The PDK used here is ASAP7 with modified .lib files: the timing, capacitance and power values were changed, while the .lef, .gds and wire RC files are unchanged. All results below are for the modified .lib, and differ from what the original PDK gives.

--- config.mk ---
export PLATFORM = asap7
export DESIGN_NAME = operand_stage
export DESIGN_NICKNAME = d
export VERILOG_FILES = /design/src/rtl/operand_stage_pkg.sv /design/src/rtl/operand_stage_scoreboard.sv /design/src/rtl/operand_stage.sv
export SDC_FILE = /design/constraint.sdc
export NUM_CORES = 2
export LEC_CHECK = 0
export ABC_AREA = 1
export BUFFER_PORTS_ARGS = -buffer_cell BUFx4_ASAP7_75t_R
export CAP_MARGIN = 20
export CELL_PAD_IN_SITES_DETAIL_PLACEMENT = 1
export CELL_PAD_IN_SITES_GLOBAL_PLACEMENT = 2
export CORE_MARGIN = 1.2
export CORE_UTILIZATION = 42
export CORNER = TC
export DETAILED_ROUTE_END_ITERATION = 10
export GPL_TIMING_DRIVEN = 0
export HOLD_SLACK_MARGIN = 10.0
export PLACE_DENSITY_LB_ADDON = 0.1
export SYNTH_ARGS = -nofsm -noshare
export SYNTH_HDL_FRONTEND = slang
export SYNTH_SLANG_ARGS = --single-unit
export TC_NLDM_LIB_FILES = /design/modified/asap7sc7p5t_AO_RVT_TT_nldm_211120.lib /design/modified/asap7sc7p5t_INVBUF_RVT_TT_nldm_220122.lib /design/modified/asap7sc7p5t_OA_RVT_TT_nldm_211120.lib /design/modified/asap7sc7p5t_SIMPLE_RVT_TT_nldm_211120.lib /design/modified/asap7sc7p5t_SEQ_RVT_TT_nldm_220123.lib
--- constraint.sdc ---
# times in ps, capacitances in fF
create_clock -name clk -period 287 [get_ports clk]
set_input_delay 14.35 -clock clk [delete_from_list [all_inputs] [get_ports clk]]
set_output_delay 14.35 -clock clk [all_outputs]
set_load 1 [all_outputs]
--- src/rtl/operand_stage_pkg.sv ---
// Shared definitions for the operand/issue stage: word layout, opcodes and
// the write-back predicate used for hazard checking and scoreboard updates.
package operand_stage_pkg;

  localparam int WORD_W  = 16;
  localparam int NUM_REG = 64;
  localparam int REG_W   = 6;

  // Instruction word fields
  localparam int OPC_HI  = 15;
  localparam int OPC_LO  = 12;
  localparam int DEST_HI = 11;
  localparam int DEST_LO = 6;
  localparam int SRC_HI  = 5;
  localparam int SRC_LO  = 0;

  // Opcodes 0..11 produce a result; 12..15 are pass-through (ALU returns in1)
  localparam logic [3:0] OPadd  = 4'h0;
  localparam logic [3:0] OPsub  = 4'h1;
  localparam logic [3:0] OPmul  = 4'h2;
  localparam logic [3:0] OPand  = 4'h3;
  localparam logic [3:0] OPor   = 4'h4;
  localparam logic [3:0] OPxor  = 4'h5;
  localparam logic [3:0] OPshl  = 4'h6;
  localparam logic [3:0] OPshr  = 4'h7;
  localparam logic [3:0] OPfadd = 4'h8;
  localparam logic [3:0] OPfmul = 4'h9;
  localparam logic [3:0] OPf2i  = 4'hA;
  localparam logic [3:0] OPi2f  = 4'hB;

  localparam logic [3:0] WRITES_DEST_MAX = OPi2f;

  function automatic logic writes_dest(input logic [3:0] opcode);
    return (opcode <= WRITES_DEST_MAX);
  endfunction

endpackage

--- src/rtl/operand_stage_scoreboard.sv ---
// Per-register pending bits for in-flight results. Two query ports report
// pending state with a same-cycle clear already applied. Set beats clear.
module op_scoreboard
  import operand_stage_pkg::*;
#(
  parameter int NREGS   = NUM_REG,
  parameter int REGBITS = REG_W
) (
  input  logic               clk,
  input  logic               reset,
  input  logic               i_set_en,
  input  logic [REGBITS-1:0] i_set_reg,
  input  logic               i_clr_en,
  input  logic [REGBITS-1:0] i_clr_reg,
  input  logic [REGBITS-1:0] i_qa_reg,
  input  logic [REGBITS-1:0] i_qb_reg,
  output logic               o_qa_pend,
  output logic               o_qb_pend
);

  logic [NREGS-1:0] r_pending;
  logic [NREGS-1:0] w_pending_nxt;

  // Next pending vector: clear first, then set so a collision leaves it set
  always_comb begin
    w_pending_nxt = r_pending;
    if (i_clr_en) w_pending_nxt[i_clr_reg] = 1'b0;
    if (i_set_en) w_pending_nxt[i_set_reg] = 1'b1;
  end

  // Query ports see the effect of a writeback landing this cycle
  always_comb begin
    o_qa_pend = r_pending[i_qa_reg] && !(i_clr_en && (i_clr_reg == i_qa_reg));
    o_qb_pend = r_pending[i_qb_reg] && !(i_clr_en && (i_clr_reg == i_qb_reg));
  end

  // Pending register with synchronous active-low clear
  always_ff @(posedge clk) begin
    if (!reset) r_pending <= '0;
    else        r_pending <= w_pending_nxt;
  end

endmodule

--- src/rtl/operand_stage.sv ---
// Register-read / issue stage ahead of the ALU. Reads Dest and Src from the
// register file with writeback bypass, stalls on pending results, and holds
// the issued instruction in an output register behind a valid/ready handshake.
module operand_stage
  import operand_stage_pkg::*;
#(
  parameter int WIDTH   = WORD_W,
  parameter int NREGS   = NUM_REG,
  parameter int REGBITS = REG_W
) (
  input  logic               clk,
  input  logic               reset,
  input  logic [WIDTH-1:0]   ir,
  input  logic               ir_valid,
  output logic               ir_ready,
  output logic [4:0]         out_op,
  output logic [WIDTH-1:0]   out_in1,
  output logic [WIDTH-1:0]   out_in2,
  output logic [REGBITS-1:0] out_dest,
  output logic               out_wr,
  output logic               out_valid,
  input  logic               out_ready,
  input  logic               wb_en,
  input  logic [REGBITS-1:0] wb_reg,
  input  logic [WIDTH-1:0]   wb_data
);

  logic [WIDTH-1:0]   r_rf [NREGS];

  logic [3:0]         w_opc;
  logic [REGBITS-1:0] w_dest;
  logic [REGBITS-1:0] w_src;
  logic               w_wr;
  logic               w_pend_dest;
  logic               w_pend_src;
  logic               w_hazard;
  logic               w_slot_free;
  logic               w_fire;
  logic [WIDTH-1:0]   w_in1;
  logic [WIDTH-1:0]   w_in2;

  logic [4:0]         r_op;
  logic [WIDTH-1:0]   r_in1;
  logic [WIDTH-1:0]   r_in2;
  logic [REGBITS-1:0] r_dest;
  logic               r_wr;
  logic               r_valid;

  // Decode, hazard and handshake; pass-through ops never stall on pending
  always_comb begin
    w_opc       = ir[OPC_HI:OPC_LO];
    w_dest      = ir[DEST_HI:DEST_LO];
    w_src       = ir[SRC_HI:SRC_LO];
    w_wr        = writes_dest(w_opc);
    w_hazard    = w_wr && (w_pend_dest || w_pend_src);
    w_slot_free = !r_valid || out_ready;
    ir_ready    = w_slot_free && !w_hazard;
    w_fire      = ir_valid && ir_ready;
  end

  // Operand read with same-cycle writeback bypass
  always_comb begin
    w_in1 = (wb_en && (wb_reg == w_dest)) ? wb_data : r_rf[w_dest];
    w_in2 = (wb_en && (wb_reg == w_src))  ? wb_data : r_rf[w_src];
  end

  op_scoreboard #(
    .NREGS   (NREGS),
    .REGBITS (REGBITS)
  ) u_scoreboard (
    .clk       (clk),
    .reset     (reset),
    .i_set_en  (w_fire && w_wr),
    .i_set_reg (w_dest),
    .i_clr_en  (wb_en),
    .i_clr_reg (wb_reg),
    .i_qa_reg  (w_dest),
    .i_qb_reg  (w_src),
    .o_qa_pend (w_pend_dest),
    .o_qb_pend (w_pend_src)
  );

  // Register file: writebacks land regardless of stalls
  always_ff @(posedge clk) begin
    if (!reset) begin
      for (int i = 0; i < NREGS; i++) r_rf[i] <= '0;
    end else if (wb_en) begin
      r_rf[wb_reg] <= wb_data;
    end
  end

  // Output register: load on fire, drop valid when consumed, otherwise hold
  always_ff @(posedge clk) begin
    if (!reset) begin
      r_valid <= 1'b0;
      r_op    <= '0;
      r_in1   <= '0;
      r_in2   <= '0;
      r_dest  <= '0;
      r_wr    <= 1'b0;
    end else if (w_fire) begin
      r_valid <= 1'b1;
      r_op    <= {1'b0, w_opc};
      r_in1   <= w_in1;
      r_in2   <= w_in2;
      r_dest  <= w_dest;
      r_wr    <= w_wr;
    end else if (out_ready) begin
      r_valid <= 1'b0;
    end
  end

  assign out_valid = r_valid;
  assign out_op    = r_op;
  assign out_in1   = r_in1;
  assign out_in2   = r_in2;
  assign out_dest  = r_dest;
  assign out_wr    = r_wr;

endmodule

--- asap7_excerpts/config.mk ---
# Some lines of asap7/config.mk
# A value set with ?= is a default, which the design's own settings replace.
export DONT_USE_CELLS          = *x1p*_ASAP7* *xp*_ASAP7*
export DONT_USE_CELLS          += SDF* ICG*
export PLACE_DENSITY ?= 0.60
export MIN_ROUTING_LAYER       ?= M2
export MIN_CLK_ROUTING_LAYER   ?= M4
export MAX_ROUTING_LAYER       ?= M7
--- asap7_excerpts/tech.lef ---
# Some lines of asap7/lef/asap7_tech_1x_201209.lef
LAYER M1
  TYPE ROUTING ;
  DIRECTION VERTICAL ;
  PITCH 0.036 ;
  WIDTH 0.018 ;
END M1
LAYER M2
  TYPE ROUTING ;
  DIRECTION HORIZONTAL ;
  WIDTH 0.018 ;
  PITCH 0.045 0.036 ;
END M2
LAYER M3
  TYPE ROUTING ;
  DIRECTION VERTICAL ;
  PITCH 0.036 ;
  WIDTH 0.018 ;
END M3
LAYER M4
  TYPE ROUTING ;
  DIRECTION HORIZONTAL ;
  PITCH 0.048 ;
  WIDTH 0.024 ;
END M4
LAYER M5
  TYPE ROUTING ;
  DIRECTION VERTICAL ;
  PITCH 0.048 ;
  WIDTH 0.024 ;
END M5
LAYER M6
  TYPE ROUTING ;
  DIRECTION HORIZONTAL ;
  PITCH 0.064 ;
  WIDTH 0.032 ;
END M6
LAYER M7
  TYPE ROUTING ;
  DIRECTION VERTICAL ;
  PITCH 0.064 ;
  WIDTH 0.032 ;
  TYPE ROUTING ;
  DIRECTION VERTICAL ;
END M7
# Some lines of asap7/lef/asap7sc7p5t_28_R_1x_220121a.lef
SITE asap7sc7p5t
  CLASS CORE ;
  SIZE 0.054 BY 0.270 ;
END asap7sc7p5t
--- asap7_excerpts/setRC.tcl ---
# Some lines of asap7/setRC.tcl
# Resistance in kohm and capacitance in fF, per um of wire. Final timing uses extracted values instead.
set_layer_rc -layer M2 -resistance 4.62311E-02 -capacitance 1.84542E-01
set_layer_rc -layer M3 -resistance 3.63251E-02 -capacitance 1.53955E-01
set_layer_rc -layer M4 -resistance 2.03083E-02 -capacitance 1.89434E-01
set_layer_rc -layer M5 -resistance 1.93005E-02 -capacitance 1.71593E-01
set_layer_rc -layer M6 -resistance 1.18619E-02 -capacitance 1.76146E-01
set_layer_rc -layer M7 -resistance 1.25311E-02 -capacitance 1.47030E-01
set_wire_rc -signal -resistance 3.23151E-02 -capacitance 1.73323E-01
set_wire_rc -clock -resistance 5.13971E-02 -capacitance 1.44549E-01
--- asap7_excerpts/modified/cells.lib ---
/* modified .lib: these are not the original PDK's values */
/* Excerpt of the modified library that the flow read. It holds, for a selection of cell families,
   the type with the most total area after synthesis. It also covers part of the worst setup path
   after layout. Delay tables are given for some arcs of that path, cut to the rows and columns near
   its slews and loads. Of an arc's conditions, only those that set its delay on the path are kept.
   The other tables are samples, cut to their first index points. All files have the units and
   conditions of the first. Everything else is left out. */
/* /design/modified/asap7sc7p5t_AO_RVT_TT_nldm_211120.lib (modified) */
library (asap7sc7p5t_AO_RVT_TT_nldm_211120) {
  delay_model : table_lookup;
  capacitive_load_unit (1,ff);
  leakage_power_unit : "1pW";
  time_unit : "1ps";
  voltage_unit : "1V";
  input_threshold_pct_fall : 50;
  input_threshold_pct_rise : 50;
  nom_voltage : 0.7;
  output_threshold_pct_fall : 50;
  output_threshold_pct_rise : 50;
  slew_lower_threshold_pct_fall : 10;
  slew_lower_threshold_pct_rise : 10;
  slew_upper_threshold_pct_fall : 90;
  slew_upper_threshold_pct_rise : 90;
  lu_table_template (delay_template_7x7_x1) {
    variable_1 : input_net_transition;
    variable_2 : total_output_net_capacitance;
  }
  power_lut_template (power_template_7x7_x1) {
    variable_1 : input_transition_time;
    variable_2 : total_output_net_capacitance;
  }
  cell (AO21x1_ASAP7_75t_R) {
    area : 0.08748;
    leakage_power () {
      value : 71.5865;
    }
    pin (Y) {
      direction : output;
      function : "(A1 * A2) + (B)";
      timing () {
        related_pin : "A2";
        timing_sense : positive_unate;
        timing_type : combinational;
        cell_rise (delay_template_7x7_x1) {
          index_1 ("40, 80, 160");
          index_2 ("0.72, 1.44");
          values ( \
            "18.1686, 20.5944", \
            "22.1671, 24.6281", \
            "27.4044, 29.9489" \
          );
        }
      }
      internal_power () {
        related_pin : "B";
        when : "(!A1 * !A2)";
        rise_power (power_template_7x7_x1) {
          index_1 ("5, 10, 20");
          index_2 ("0.72, 1.44");
          values ( \
            "0.161715, 0.168202", \
            "0.155059, 0.161179", \
            "0.148538, 0.153696" \
          );
        }
      }
    }
    pin (A1) {
      direction : input;
      capacitance : 0.606067;
      rise_capacitance : 0.606067;
      fall_capacitance : 0.596752;
    }
    pin (A2) {
      direction : input;
      capacitance : 0.621322;
      rise_capacitance : 0.621322;
      fall_capacitance : 0.620875;
    }
    pin (B) {
      direction : input;
      capacitance : 0.622103;
      rise_capacitance : 0.615316;
      fall_capacitance : 0.622103;
    }
  }
  cell (AOI21x1_ASAP7_75t_R) {
    area : 0.11664;
    pin (Y) {
      direction : output;
      function : "(!A1 * !B) + (!A2 * !B)";
      timing () {
        related_pin : "A1";
        timing_sense : negative_unate;
        timing_type : combinational;
        cell_fall (delay_template_7x7_x1) {
          index_1 ("20, 40");
          index_2 ("2.88, 5.76, 11.52");
          values ( \
            "13.8388, 19.7033, 31.4772", \
            "18.0406, 24.645, 36.3713" \
          );
        }
      }
    }
    pin (A1) {
      direction : input;
      capacitance : 1.21265;
      rise_capacitance : 1.19772;
      fall_capacitance : 1.21265;
    }
    pin (A2) {
      direction : input;
      capacitance : 1.04999;
      rise_capacitance : 1.04999;
      fall_capacitance : 1.04909;
    }
    pin (B) {
      direction : input;
      capacitance : 1.23646;
      rise_capacitance : 1.23646;
      fall_capacitance : 1.23432;
    }
  }
}
/* /design/modified/asap7sc7p5t_INVBUF_RVT_TT_nldm_220122.lib (modified) */
library (asap7sc7p5t_INVBUF_RVT_TT_nldm_211120) {
  lu_table_template (delay_template_7x7_x1) {
    variable_1 : input_net_transition;
    variable_2 : total_output_net_capacitance;
  }
  cell (BUFx2_ASAP7_75t_R) {
    area : 0.0729;
    leakage_power () {
      value : 69.5773;
    }
    pin (Y) {
      direction : output;
      function : "A";
      timing () {
        related_pin : "A";
        timing_sense : positive_unate;
        timing_type : combinational;
        cell_rise (delay_template_7x7_x1) {
          index_1 ("5, 10, 20, 40, 80");
          index_2 ("1.44, 2.88, 5.76, 11.52, 23.04, 46.08, 92.16");
          values ( \
            "10.7976, 12.9117, 16.7211, 24.0143, 38.4129, 67.1429, 124.542", \
            "11.9311, 14.0007, 17.88, 25.1297, 39.5125, 68.246, 125.645", \
            "13.9909, 16.0744, 19.8671, 27.1151, 41.5276, 70.2614, 127.661", \
            "17.4063, 19.5552, 23.3874, 30.6664, 45.042, 73.7654, 131.175", \
            "22.0346, 24.2474, 28.1075, 35.4256, 49.8351, 78.5956, 135.983" \
          );
        }
      }
    }
    pin (A) {
      direction : input;
      capacitance : 0.432766;
      rise_capacitance : 0.432766;
      fall_capacitance : 0.432726;
    }
  }
  cell (BUFx6f_ASAP7_75t_R) {
    area : 0.1458;
    pin (Y) {
      direction : output;
      function : "A";
      timing () {
        related_pin : "A";
        timing_sense : positive_unate;
        timing_type : combinational;
        cell_rise (delay_template_7x7_x1) {
          index_1 ("5, 10, 20");
          index_2 ("5.76, 11.52");
          values ( \
            "10.7796, 13.4586", \
            "11.8669, 14.5498", \
            "13.9433, 16.6151" \
          );
        }
      }
    }
    pin (A) {
      direction : input;
      capacitance : 0.974325;
      rise_capacitance : 0.973369;
      fall_capacitance : 0.974325;
    }
  }
  cell (INVx1_ASAP7_75t_R) {
    area : 0.04374;
    leakage_power () {
      value : 41.4386;
    }
    pin (Y) {
      direction : output;
      function : "!A";
      timing () {
        related_pin : "A";
        timing_sense : negative_unate;
        timing_type : combinational;
        cell_rise (delay_template_7x7_x1) {
          index_1 ("5, 10");
          index_2 ("0.72, 1.44");
          values ( \
            "4.69686, 6.69205", \
            "5.91556, 7.89881" \
          );
        }
      }
    }
    pin (A) {
      direction : input;
      capacitance : 0.675722;
      rise_capacitance : 0.675722;
      fall_capacitance : 0.675415;
    }
  }
}
/* /design/modified/asap7sc7p5t_OA_RVT_TT_nldm_211120.lib (modified) */
library (asap7sc7p5t_OA_RVT_TT_nldm_211120) {
  lu_table_template (delay_template_7x7_x1) {
    variable_1 : input_net_transition;
    variable_2 : total_output_net_capacitance;
  }
  power_lut_template (power_template_7x7_x1) {
    variable_1 : input_transition_time;
    variable_2 : total_output_net_capacitance;
  }
  cell (OAI22x1_ASAP7_75t_R) {
    area : 0.1458;
    leakage_power () {
      value : 86.2126;
    }
    pin (Y) {
      direction : output;
      function : "(!A1 * !A2) + (!B1 * !B2)";
      timing () {
        related_pin : "A2";
        timing_sense : negative_unate;
        timing_type : combinational;
        when : "(!A1 * B1 * !B2)";
        cell_rise (delay_template_7x7_x1) {
          index_1 ("10, 20, 40");
          index_2 ("1.44, 2.88, 5.76");
          values ( \
            "10.8759, 15.2, 23.7876", \
            "13.199, 17.5018, 26.0501", \
            "17.1109, 22.3426, 31.0672" \
          );
        }
      }
      internal_power () {
        related_pin : "B2";
        when : "(!A1 * A2 * !B1)";
        rise_power (power_template_7x7_x1) {
          index_1 ("5, 10");
          index_2 ("0.72, 1.44");
          values ( \
            "0.440312, 0.441273", \
            "0.433342, 0.43351" \
          );
        }
      }
    }
    pin (A1) {
      direction : input;
      capacitance : 0.834811;
      rise_capacitance : 0.822292;
      fall_capacitance : 0.834811;
    }
    pin (A2) {
      direction : input;
      capacitance : 0.942396;
      rise_capacitance : 0.942396;
      fall_capacitance : 0.940906;
    }
    pin (B1) {
      direction : input;
      capacitance : 0.763423;
      rise_capacitance : 0.762114;
      fall_capacitance : 0.763423;
    }
    pin (B2) {
      direction : input;
      capacitance : 0.874996;
      rise_capacitance : 0.874996;
      fall_capacitance : 0.862914;
    }
  }
}
/* /design/modified/asap7sc7p5t_SIMPLE_RVT_TT_nldm_211120.lib (modified) */
library (asap7sc7p5t_SIMPLE_RVT_TT_nldm_211120) {
  lu_table_template (delay_template_7x7_x1) {
    variable_1 : input_net_transition;
    variable_2 : total_output_net_capacitance;
  }
  cell (AND3x1_ASAP7_75t_R) {
    area : 0.08748;
    leakage_power () {
      value : 79.6004;
    }
    pin (Y) {
      direction : output;
      function : "(A * B * C)";
      timing () {
        related_pin : "A";
        timing_sense : positive_unate;
        timing_type : combinational;
        cell_rise (delay_template_7x7_x1) {
          index_1 ("5, 10, 20");
          index_2 ("0.72, 1.44, 2.88");
          values ( \
            "23.2174, 27.2267, 34.0835", \
            "24.5909, 28.6504, 35.4284", \
            "27.629, 31.5718, 38.4165" \
          );
        }
      }
    }
    pin (A) {
      direction : input;
      capacitance : 0.501292;
      rise_capacitance : 0.500737;
      fall_capacitance : 0.501292;
    }
    pin (B) {
      direction : input;
      capacitance : 0.470063;
      rise_capacitance : 0.470063;
      fall_capacitance : 0.459936;
    }
    pin (C) {
      direction : input;
      capacitance : 0.469446;
      rise_capacitance : 0.469446;
      fall_capacitance : 0.458385;
    }
  }
  cell (NAND2x1_ASAP7_75t_R) {
    area : 0.08748;
    leakage_power () {
      value : 52.9166;
    }
    pin (Y) {
      direction : output;
      function : "(!A) + (!B)";
      timing () {
        related_pin : "B";
        timing_sense : negative_unate;
        timing_type : combinational;
        cell_rise (delay_template_7x7_x1) {
          index_1 ("20, 40");
          index_2 ("0.72, 1.44");
          values ( \
            "9.04971, 11.4103", \
            "12.0876, 15.3084" \
          );
        }
      }
    }
    pin (A) {
      direction : input;
      capacitance : 0.841656;
      rise_capacitance : 0.841656;
      fall_capacitance : 0.810875;
    }
    pin (B) {
      direction : input;
      capacitance : 0.841781;
      rise_capacitance : 0.840517;
      fall_capacitance : 0.841781;
    }
  }
  cell (NOR2x1_ASAP7_75t_R) {
    area : 0.08748;
    leakage_power () {
      value : 52.5202;
    }
    pin (Y) {
      direction : output;
      function : "(!A * !B)";
      timing () {
        related_pin : "A";
        timing_sense : negative_unate;
        timing_type : combinational;
        cell_rise (delay_template_7x7_x1) {
          index_1 ("5, 10, 20");
          index_2 ("0.72, 1.44, 2.88");
          values ( \
            "9.59102, 12.4904, 18.2021", \
            "11.1448, 14.0671, 19.8085", \
            "13.6119, 16.8636, 22.6358" \
          );
        }
      }
    }
    pin (A) {
      direction : input;
      capacitance : 1.0314;
      rise_capacitance : 0.992655;
      fall_capacitance : 1.0314;
    }
    pin (B) {
      direction : input;
      capacitance : 1.0477;
      rise_capacitance : 1.0477;
      fall_capacitance : 1.04515;
    }
  }
  cell (OR3x1_ASAP7_75t_R) {
    area : 0.08748;
    leakage_power () {
      value : 41.4903;
    }
    pin (Y) {
      direction : output;
      function : "(A) + (B) + (C)";
      timing () {
        related_pin : "A";
        timing_sense : positive_unate;
        timing_type : combinational;
        cell_rise (delay_template_7x7_x1) {
          index_1 ("5, 10, 20");
          index_2 ("0.72, 1.44, 2.88");
          values ( \
            "12.2403, 15.0558, 20.4062", \
            "13.782, 16.5921, 21.951", \
            "16.427, 19.2439, 24.6087" \
          );
        }
      }
    }
    pin (A) {
      direction : input;
      capacitance : 0.514613;
      rise_capacitance : 0.514613;
      fall_capacitance : 0.512788;
    }
    pin (B) {
      direction : input;
      capacitance : 0.481164;
      rise_capacitance : 0.471316;
      fall_capacitance : 0.481164;
    }
    pin (C) {
      direction : input;
      capacitance : 0.481413;
      rise_capacitance : 0.470647;
      fall_capacitance : 0.481413;
    }
  }
  cell (TIELOx1_ASAP7_75t_R) {
    area : 0.04374;
    leakage_power () {
      value : 1.17547;
    }
    pin (L) {
      direction : output;
      function : "0";
    }
  }
  cell (XNOR2x2_ASAP7_75t_R) {
    area : 0.16038;
    leakage_power () {
      value : 99.3455;
    }
    pin (Y) {
      direction : output;
      function : "(A * B) + (!A * !B)";
      timing () {
        related_pin : "A";
        timing_sense : positive_unate;
        timing_type : combinational;
        when : "B";
        cell_rise (delay_template_7x7_x1) {
          index_1 ("5, 10");
          index_2 ("1.44, 2.88");
          values ( \
            "24.802, 28.9877", \
            "26.1096, 30.2948" \
          );
        }
      }
    }
    pin (A) {
      direction : input;
      capacitance : 0.87539;
      rise_capacitance : 0.871554;
      fall_capacitance : 0.87539;
    }
    pin (B) {
      direction : input;
      capacitance : 0.846313;
      rise_capacitance : 0.846313;
      fall_capacitance : 0.752193;
    }
  }
}
/* /design/modified/asap7sc7p5t_SEQ_RVT_TT_nldm_220123.lib (modified) */
library (asap7sc7p5t_SEQ_RVT_TT_nldm_220123) {
  lu_table_template (delay_template_7x7) {
    variable_1 : input_net_transition;
    variable_2 : total_output_net_capacitance;
  }
  power_lut_template (passive_power_template_7x1) {
    variable_1 : input_transition_time;
  }
  cell (DFFHQNx1_ASAP7_75t_R) {
    area : 0.2916;
    leakage_power () {
      value : 96.4895;
    }
    pin (QN) {
      direction : output;
      function : "IQN";
      timing () {
        related_pin : "CLK";
        timing_sense : non_unate;
        timing_type : rising_edge;
        cell_rise (delay_template_7x7) {
          index_1 ("5, 10");
          index_2 ("0.72, 1.44, 2.88");
          values ( \
            "37.5085, 41.4068, 47.7559", \
            "38.889, 42.7918, 49.1422" \
          );
        }
      }
    }
    pin (CLK) {
      direction : input;
      capacitance : 0.493725;
      rise_capacitance : 0.493446;
      fall_capacitance : 0.493725;
      internal_power () {
        when : "(!D * !QN)";
        fall_power (passive_power_template_7x1) {
          index_1 ("5, 10");
          values ( \
            "1.08455, 1.07807" \
          );
        }
      }
    }
    pin (D) {
      direction : input;
      capacitance : 0.581175;
      rise_capacitance : 0.581175;
      fall_capacitance : 0.577934;
    }
    ff (IQN,IQNN) {
      clocked_on : "CLK";
      next_state : "!D";
    }
  }
}
Results with the modified .lib:
### After elaboration in Yosys (flattened, before gate mapping)

Memories as Yosys holds them, arrays and structs flattened. A register that Yosys moved wholly into a read port is not among the register bits.
Cells that the tools add are included.

* flip-flop bits (word level): 76
* RAM bits: 1024
* input bits: 43
* output and inout port bits: 46
* logic and storage cells: 56
* memories: 1

* $lt $le $gt $ge: 6
* equality and inequality tests: 2
* multiplexer cells: 19
* bitwise logic cells: 3
* reduce and logical (&&, ||, !) cells: 20

Memories
* r_rf: depth 64, bits a word 16, rd ports 2, clocked after Yosys merged registers in 2, wr ports 64, line operand_stage.sv:28 `logic [WIDTH-1:0] r_rf [NREGS];`

Operators with widths (number)
* $mux 64: 2
* $and 64x64->64: 1
* $not 64->64: 1
* $or 64x64->64: 1
* $lt 6x7->1 const B: 3
* $mux 16: 1
* $reduce_or 16->1: 1
* $bmux 1 s6: 2
* $demux 1 s6: 2
* $eq 6x6->1: 2
* $ge 6x1->1 const B: 2
* $mux 1: 11
* $logic_and 1x1->1: 10
* $logic_not 1->1: 6
* $mux 6: 1
* $le 4x4->1 const B: 1
* $logic_or 1x1->1: 2
* $reduce_bool 2->1: 1

### Logic depth before layout (Yosys ltp)

* depth after elaboration: 11
* mapped depth: 18
* mapped depth without buffers: 16

### Cells and area by module

A second synthesis with hierarchy kept.

* cell total of the unflattened synthesis: 8926
* area total of the unflattened synthesis: 1089.986 sq um

By module, submodules not included
* operand_stage: instances 1, cells each 8250, area each 1009.636 sq um, seq. area each 311.429 sq um
* op_scoreboard: instances 1, cells each 676, area each 80.350 sq um, seq. area each 18.662 sq um

### Least setup slack after synthesis

OpenSTA, ideal clock, no wires.

* path type: input-to-reg
* from: input port ir[7]
* to: register r_in1[12], in the netlist out_in1[12] (read register of r_rf)
* library setup time: 15.7 ps
* data arrival time: 201.5 ps
* data required time: 271.3 ps
* setup slack: 69.8 ps
* cell stages on the path: 15
* buffers on the path: 5
* cell sequence: BUFx3 > INVx2 > BUFx3 > OR3x1 > BUFx3 > BUFx4f > BUFx3 > OAI22x1 > NOR2x1 > AO21x1 > NAND3x1 > OAI21x1 > OAI21x1 > OAI21x1 > AOI21x1

* cells in the longest elaborated chain, start to end: 9
* elaborated cells on any way between the ends: 11
* those cells by class: eq/ne (1); mux (2); reduce/logical (8)

Ends and longest elaborated chain
* start: declaration: line operand_stage.sv:13 `input logic [WIDTH-1:0] ir,`
* parallel branches: the longest is 9 deep, another holds $bmux 1 s6
* end: declaration: line operand_stage.sv:43 `logic [WIDTH-1:0] r_in1;`

Several ways; the timed one is not identified. The select of a mux whose other input is x is not followed.
A chain may end at the register's enable or synchronous reset.

### Worst setup path in the final report

* from: input port ir[0]
* to: register r_in2[4], in the netlist out_in2[4] (read register of r_rf)

* cells in the longest elaborated chain, start to end: 9
* elaborated cells on any way between the ends: 11
* those cells by class: eq/ne (1); mux (2); reduce/logical (8)

Ends and longest elaborated chain
* parallel branches: the longest is 9 deep, another holds $bmux 1 s6
* end: declaration: line operand_stage.sv:44 `logic [WIDTH-1:0] r_in2;`

Several ways; the timed one is not identified. The select of a mux whose other input is x is not followed.

### Cells and area after synthesis, for the excerpt's cell types

Instances and area
* DFFHQNx1: number 1132, area 330.091 sq um
* AO21x1: number 1257, area 109.962 sq um
* OAI22x1: number 653, area 95.207 sq um
* NAND2x1: number 690, area 60.361 sq um
* INVx1: number 1209, area 52.882 sq um
* BUFx2: number 660, area 48.114 sq um
* AOI21x1: number 216, area 25.194 sq um
* NOR2x1: number 275, area 24.057 sq um
* OR3x1: number 137, area 11.985 sq um
* BUFx6f: number 11, area 1.604 sq um
* AND3x1: number 9, area 0.787 sq um
* XNOR2x2: number 4, area 0.642 sq um
* TIELOx1: number 1, area 0.044 sq um
* types not in the excerpt (17): number 1514, area 186.274 sq um
* all cells: number 7768, area 947.204 sq um

### Slew, load and delay along the final worst setup path

Extracted parasitics: loads include the wires, and delays are computed at the effective capacitance, not at the whole load.

* path type: input-to-reg
* arrival at the input port: 14.4 ps

Arc by arc
* BUFx6f: arc A->Y, transitions rise->rise, input wire delay 0.1 ps, input slew 0.3 ps, fanout 10, output load 11.06 fF, cell delay 11.9 ps, arrival at the output 26.3 ps
* BUFx2: arc A->Y, transitions rise->rise, input wire delay 0.7 ps, input slew 13.7 ps, fanout 10, output load 18.62 fF, cell delay 30.2 ps, arrival at the output 57.2 ps
* BUFx2: arc A->Y, transitions rise->rise, input wire delay 4.5 ps, input slew 60.9 ps, fanout 10, output load 5.28 fF, cell delay 25.0 ps, arrival at the output 86.6 ps
* BUFx2: arc A->Y, transitions rise->rise, input wire delay 0.4 ps, input slew 18.4 ps, fanout 10, output load 18.31 fF, cell delay 31.5 ps, arrival at the output 118.4 ps
* BUFx2: arc A->Y, transitions rise->rise, input wire delay 6.7 ps, input slew 61.3 ps, fanout 10, output load 21.70 fF, cell delay 42.0 ps, arrival at the output 167.1 ps
* BUFx2: arc A->Y, transitions rise->rise, input wire delay 6.6 ps, input slew 71.1 ps, fanout 10, output load 24.09 fF, cell delay 42.8 ps, arrival at the output 216.6 ps
* AO21x1: arc A2->Y, transitions rise->rise, input wire delay 17.0 ps, input slew 91.4 ps, fanout 1, output load 1.15 fF, cell delay 24.4 ps, arrival at the output 257.9 ps
* AOI21x1: arc A2->Y, transitions rise->fall, input wire delay 0.1 ps, input slew 11.7 ps, fanout 1, output load 1.70 fF, cell delay 8.7 ps, arrival at the output 266.7 ps
* OAI22x1: arc A2->Y, transitions fall->rise, input wire delay 0.3 ps, input slew 17.8 ps, fanout 1, output load 4.07 fF, cell delay 19.9 ps, arrival at the output 287.0 ps
* AOI21x1: arc A2->Y, transitions rise->fall, input wire delay 1.9 ps, input slew 35.9 ps, fanout 1, output load 2.27 fF, cell delay 13.5 ps, arrival at the output 302.4 ps
* AOI21x1: arc A1->Y, transitions fall->rise, input wire delay 0.5 ps, input slew 22.3 ps, fanout 1, output load 4.41 fF, cell delay 20.0 ps, arrival at the output 322.9 ps
* AOI21x1: arc A1->Y, transitions rise->fall, input wire delay 1.9 ps, input slew 39.0 ps, fanout 1, output load 3.54 fF, cell delay 18.8 ps, arrival at the output 343.7 ps
* NAND2x1: arc B->Y, transitions fall->rise, input wire delay 1.7 ps, input slew 24.9 ps, fanout 1, output load 1.15 fF, cell delay 11.3 ps, arrival at the output 356.6 ps
* AOI21x1: arc A2->Y, transitions rise->fall, input wire delay 0.1 ps, input slew 12.1 ps, fanout 1, output load 0.62 fF, cell delay 6.6 ps, arrival at the output 363.3 ps

* data arrival time: 363.3 ps
* data required time: 340.4 ps
* setup slack: -22.9 ps

Results with the modified .lib:
==> key figures <==
Setup path
  – CP Launch Type: input port
  – Setup crit end kind: flip-flop
  – WP data arrival: 363 ps
  – Worst-path fanout max: 10
  – CP Class: input port to flip-flop
  – CP Data Required Time: 340 ps

STA
  – Slew margin rel.: 40.8%
  – Least-Margin Pin Slew: 189 ps
  – Final worst-path setup slack: -22.9 ps
  – Final hold vios: 0
  – Final Skew: 8.29 ps
  – Period minus WS final: 310 ps
  – Final period util: 108%
  – FMAX: 3.23 GHz
  – RSZ-0062 raised after global routing: true
  – Pins Over Slew Limit: 0
  – Setup violators final: 28
  – Hold Slack: 22.3 ps

Floorplan
  – I/O pin count: 89
  – Cell Rows: 175
  – Core ar.: 2240 sq um
  – Die height: 49.9 um
  – Initial core utilization: 42.3%
  – Die area: 2490 sq um
  – Die Width: 49.9 um

Drt
  – Via count: 94,700
  – Vias/cell: 11.1
  – Routed len/inst: 7.08 um
  – Detailed Route WL: 60.4 mm
  – M3 routed WL: 24.7 mm
  – Post-DRT Antenna Nets: 0
  – Routed M4 length: 12.6 mm
  – Starting DRT DRC Count: 2,012
  – M2 WL: 17.2 mm
  – Post-route DRC: 0
  – Drt first pass iters: 6

Clock tree
  – Clk sinks: 1,132
  – Worst-Skew Late Latency: 66 ps
  – CTS H-tree lvls: 3
  – Root buf cell: BUFx16f
  – Reg clk slew, reported paths: 12 ps
  – CTS tree: done
  – Clock Path Buffers: 3
  – CTS buffer count: 81

Global routing
  – Vias in the first global route: 72,100
  – First-pass GRT wire length: 72.9 mm
  – Gr usage total: 27.7%
  – Largest net degree at the start of global routing: 19
  – GRT Residual Overflow: 0

Run status
  – Status: finished with violations
  – Violated checks: setup timing

Power and ir drop
  – Total power: 18.8 mW
  – Worst ir drop on vdd: 12,700 uV
  – PwrDens: 18,500 nW/um^2
  – Pleak: 477 nW

Synthesis
  – Commonest cells post-synth: AO21x1 (1,257), INVx1 (1,209), DFFHQNx1 (1,132), AO22x1 (767), NAND2x1 (690)
  – Net Count, Synth: 7,811
  – YS warnings: 1
  – Top post-synthesis cells by area: DFFHQNx1 (35%), AO21x1 (12%), AO22x1 (11%), OAI22x1 (10%), NAND2x1 (6.4%)
  – Top-count cell post-synth: AO21x1
  – Synth top area share: 34.8%
  – Synth Cell Area: 947 sq um
  – Avg Inst Size Synth: 0.122 sq um
  – Synth area leader: DFFHQNx1
  – Predominant post-synthesis flop cell: DFFHQNx1
  – #FFs+latches synth: 1,132
  – Register area share after synthesis: 34.8%
  – Mapped Cells: 7,768
  – Post-synth cell types: 30
  – Asr flop ratio synth: 0%

Run
  – Max_cap viols: 0

Cells and area
  – Nets: 8,085
  – Ratio of cells with drive above 1 in the final layout: 17.5%
  – Number of fill cells in the layout: 14,600
  – Synthesis-to-layout area growth: 7.52%
  – Post-route cell area: 1020 sq um
  – Antenna diodes: 0
  – Multi-input logic area: 508 sq um
  – FF+latch area: 330 sq um

Placed design
  – Hpwl dp: 43.3 mm
  – Placed cell areas: 967 sq um
  – PortBufs: 64
  – Routability congestion estimate from global placement: 0.770

Hold path
  – Type of the worst min-delay path: input port to flip-flop
kinds of logic (layout without fill, tap and decap cells):
family / Yosys count / in the layout / synth area share [%]
flops: 1132 / 1132 / 34.8
other cells: 1 / 1 / 0.00462
compound gates: 3465 / 3465 / 41.7
buf+inv: 1954 / 2282 / 11.5
simple gates: 1210 / 1210 / 11.9
xor+xnor: 6 / 6 / 0.103
registers in the layout, summed over array words and instances, names as in the netlist:
signal	flops
u_scoreboard.r_pending	64
out_in1	16
out_dest	6
out_wr	1
out_valid	1
out_in2	16
out_op	4
r_rf	1024
worst paths after layout:
check	from	to	slack (ps)	cells after the start
hold reg to reg	u_scoreboard.r_pending[13]$_SDFF_PN0_	u_scoreboard.r_pending[13]$_SDFF_PN0_	40	1
hold / removal	ir_valid	u_scoreboard.r_pending[61]$_SDFF_PN0_	22	5
setup reg to reg	u_scoreboard.r_pending[45]$_SDFF_PN0_	out_dest[4]$_SDFFE_PN0P_	6	20
setup / recovery	ir[0]	out_in2[4]$_SDFFE_PN0P_	-23	14
final cells by class:
cell class                      count  area share [%]
Buffer                            733            5.46
Clock buffer                      113            3.98
Clock inverter                     24           0.163
Inverter                         1219            5.26
Multi-Input combinational cell   4681            49.9
Sequential cell                  1132            32.4
Tap cell                          438            1.25
Tie cell                            1         0.00429
Timing Repair Buffer              193            1.59
metal layers:
layer  share of wire [%]  vias to the layer above  GRT usage (%)
M6                  0.29                       10              0
M1                     -                    27100              -
M7                0.0066                        -              0
M2                    28                    52800           51.5
M5                   9.5                      161           15.6
M3                    41                    12200           48.7
M4                    21                     2462           22.5
layout by cell type (no fill, tap or decap), drive strengths merged:
cell,synthesis,layout
OAI22,653,653
AND3,9,9
NAND2,691,691
AOI21,216,216
XOR2,1,1
AOI221,1,1
NOR2,275,275
OR2,9,9
XNOR2,5,5
DFFHQN,1132,1132
TIELO,1,1
OR3,137,137
OA21,315,315
OAI21,240,240
AO21,1257,1257
AOI211,4,4
BUF,735,1039
AO22,767,767
NAND3,89,89
AO31,10,10
INV,1219,1243
AO32,2,2
where the power goes:
| part | leakage, nW | total [mW] | internal, mW | switching, mW |
|---|---|---|---|---|
| logic | 339 | 1.95 | 0.662 | 1.28 |
| registers | 104 | 9.04 | 9.02 | 0.0190 |
| clock network | 34.7 | 7.85 | 5.89 | 1.96 |
| total | 477 | 18.8 | 15.6 | 3.26 |
what timing repair did:
action                                  in CTS  in global routing
resized for setup                            0                 18
endpoints found under the setup margin       0                 28
hold buffers                               114                  0
setup buffers                                0                 15
hold endpoints to repair                   586                  0
critical path, cell delays in order:
cell and delay, ps:
BUFx6f 12, BUFx2 30, BUFx2 25, BUFx2 31, BUFx2 42, BUFx2 43
AO21x1 24, AOI21x1 9, OAI22x1 20, AOI21x1 13, AOI21x1 20, AOI21x1 19
NAND2x1 11, AOI21x1 7
per-stage QoR:
step | worst slack, ps | utilization (%) | cells | setup TNS, ps
floorplan | 69.8 | - | 7768 | 0
global placement | -71.9 | 43.1 | 8270 | -4764
detailed placement | -70.9 | 43.1 | 8270 | -4701
CTS | 5.08 | 45.4 | 8521 | 0
global route | -1.86 | 45.5 | 8534 | -4.40
finish | -22.9 | 45.5 | 8534 | -304
Note: power is estimated with default switching activity, not from simulation.
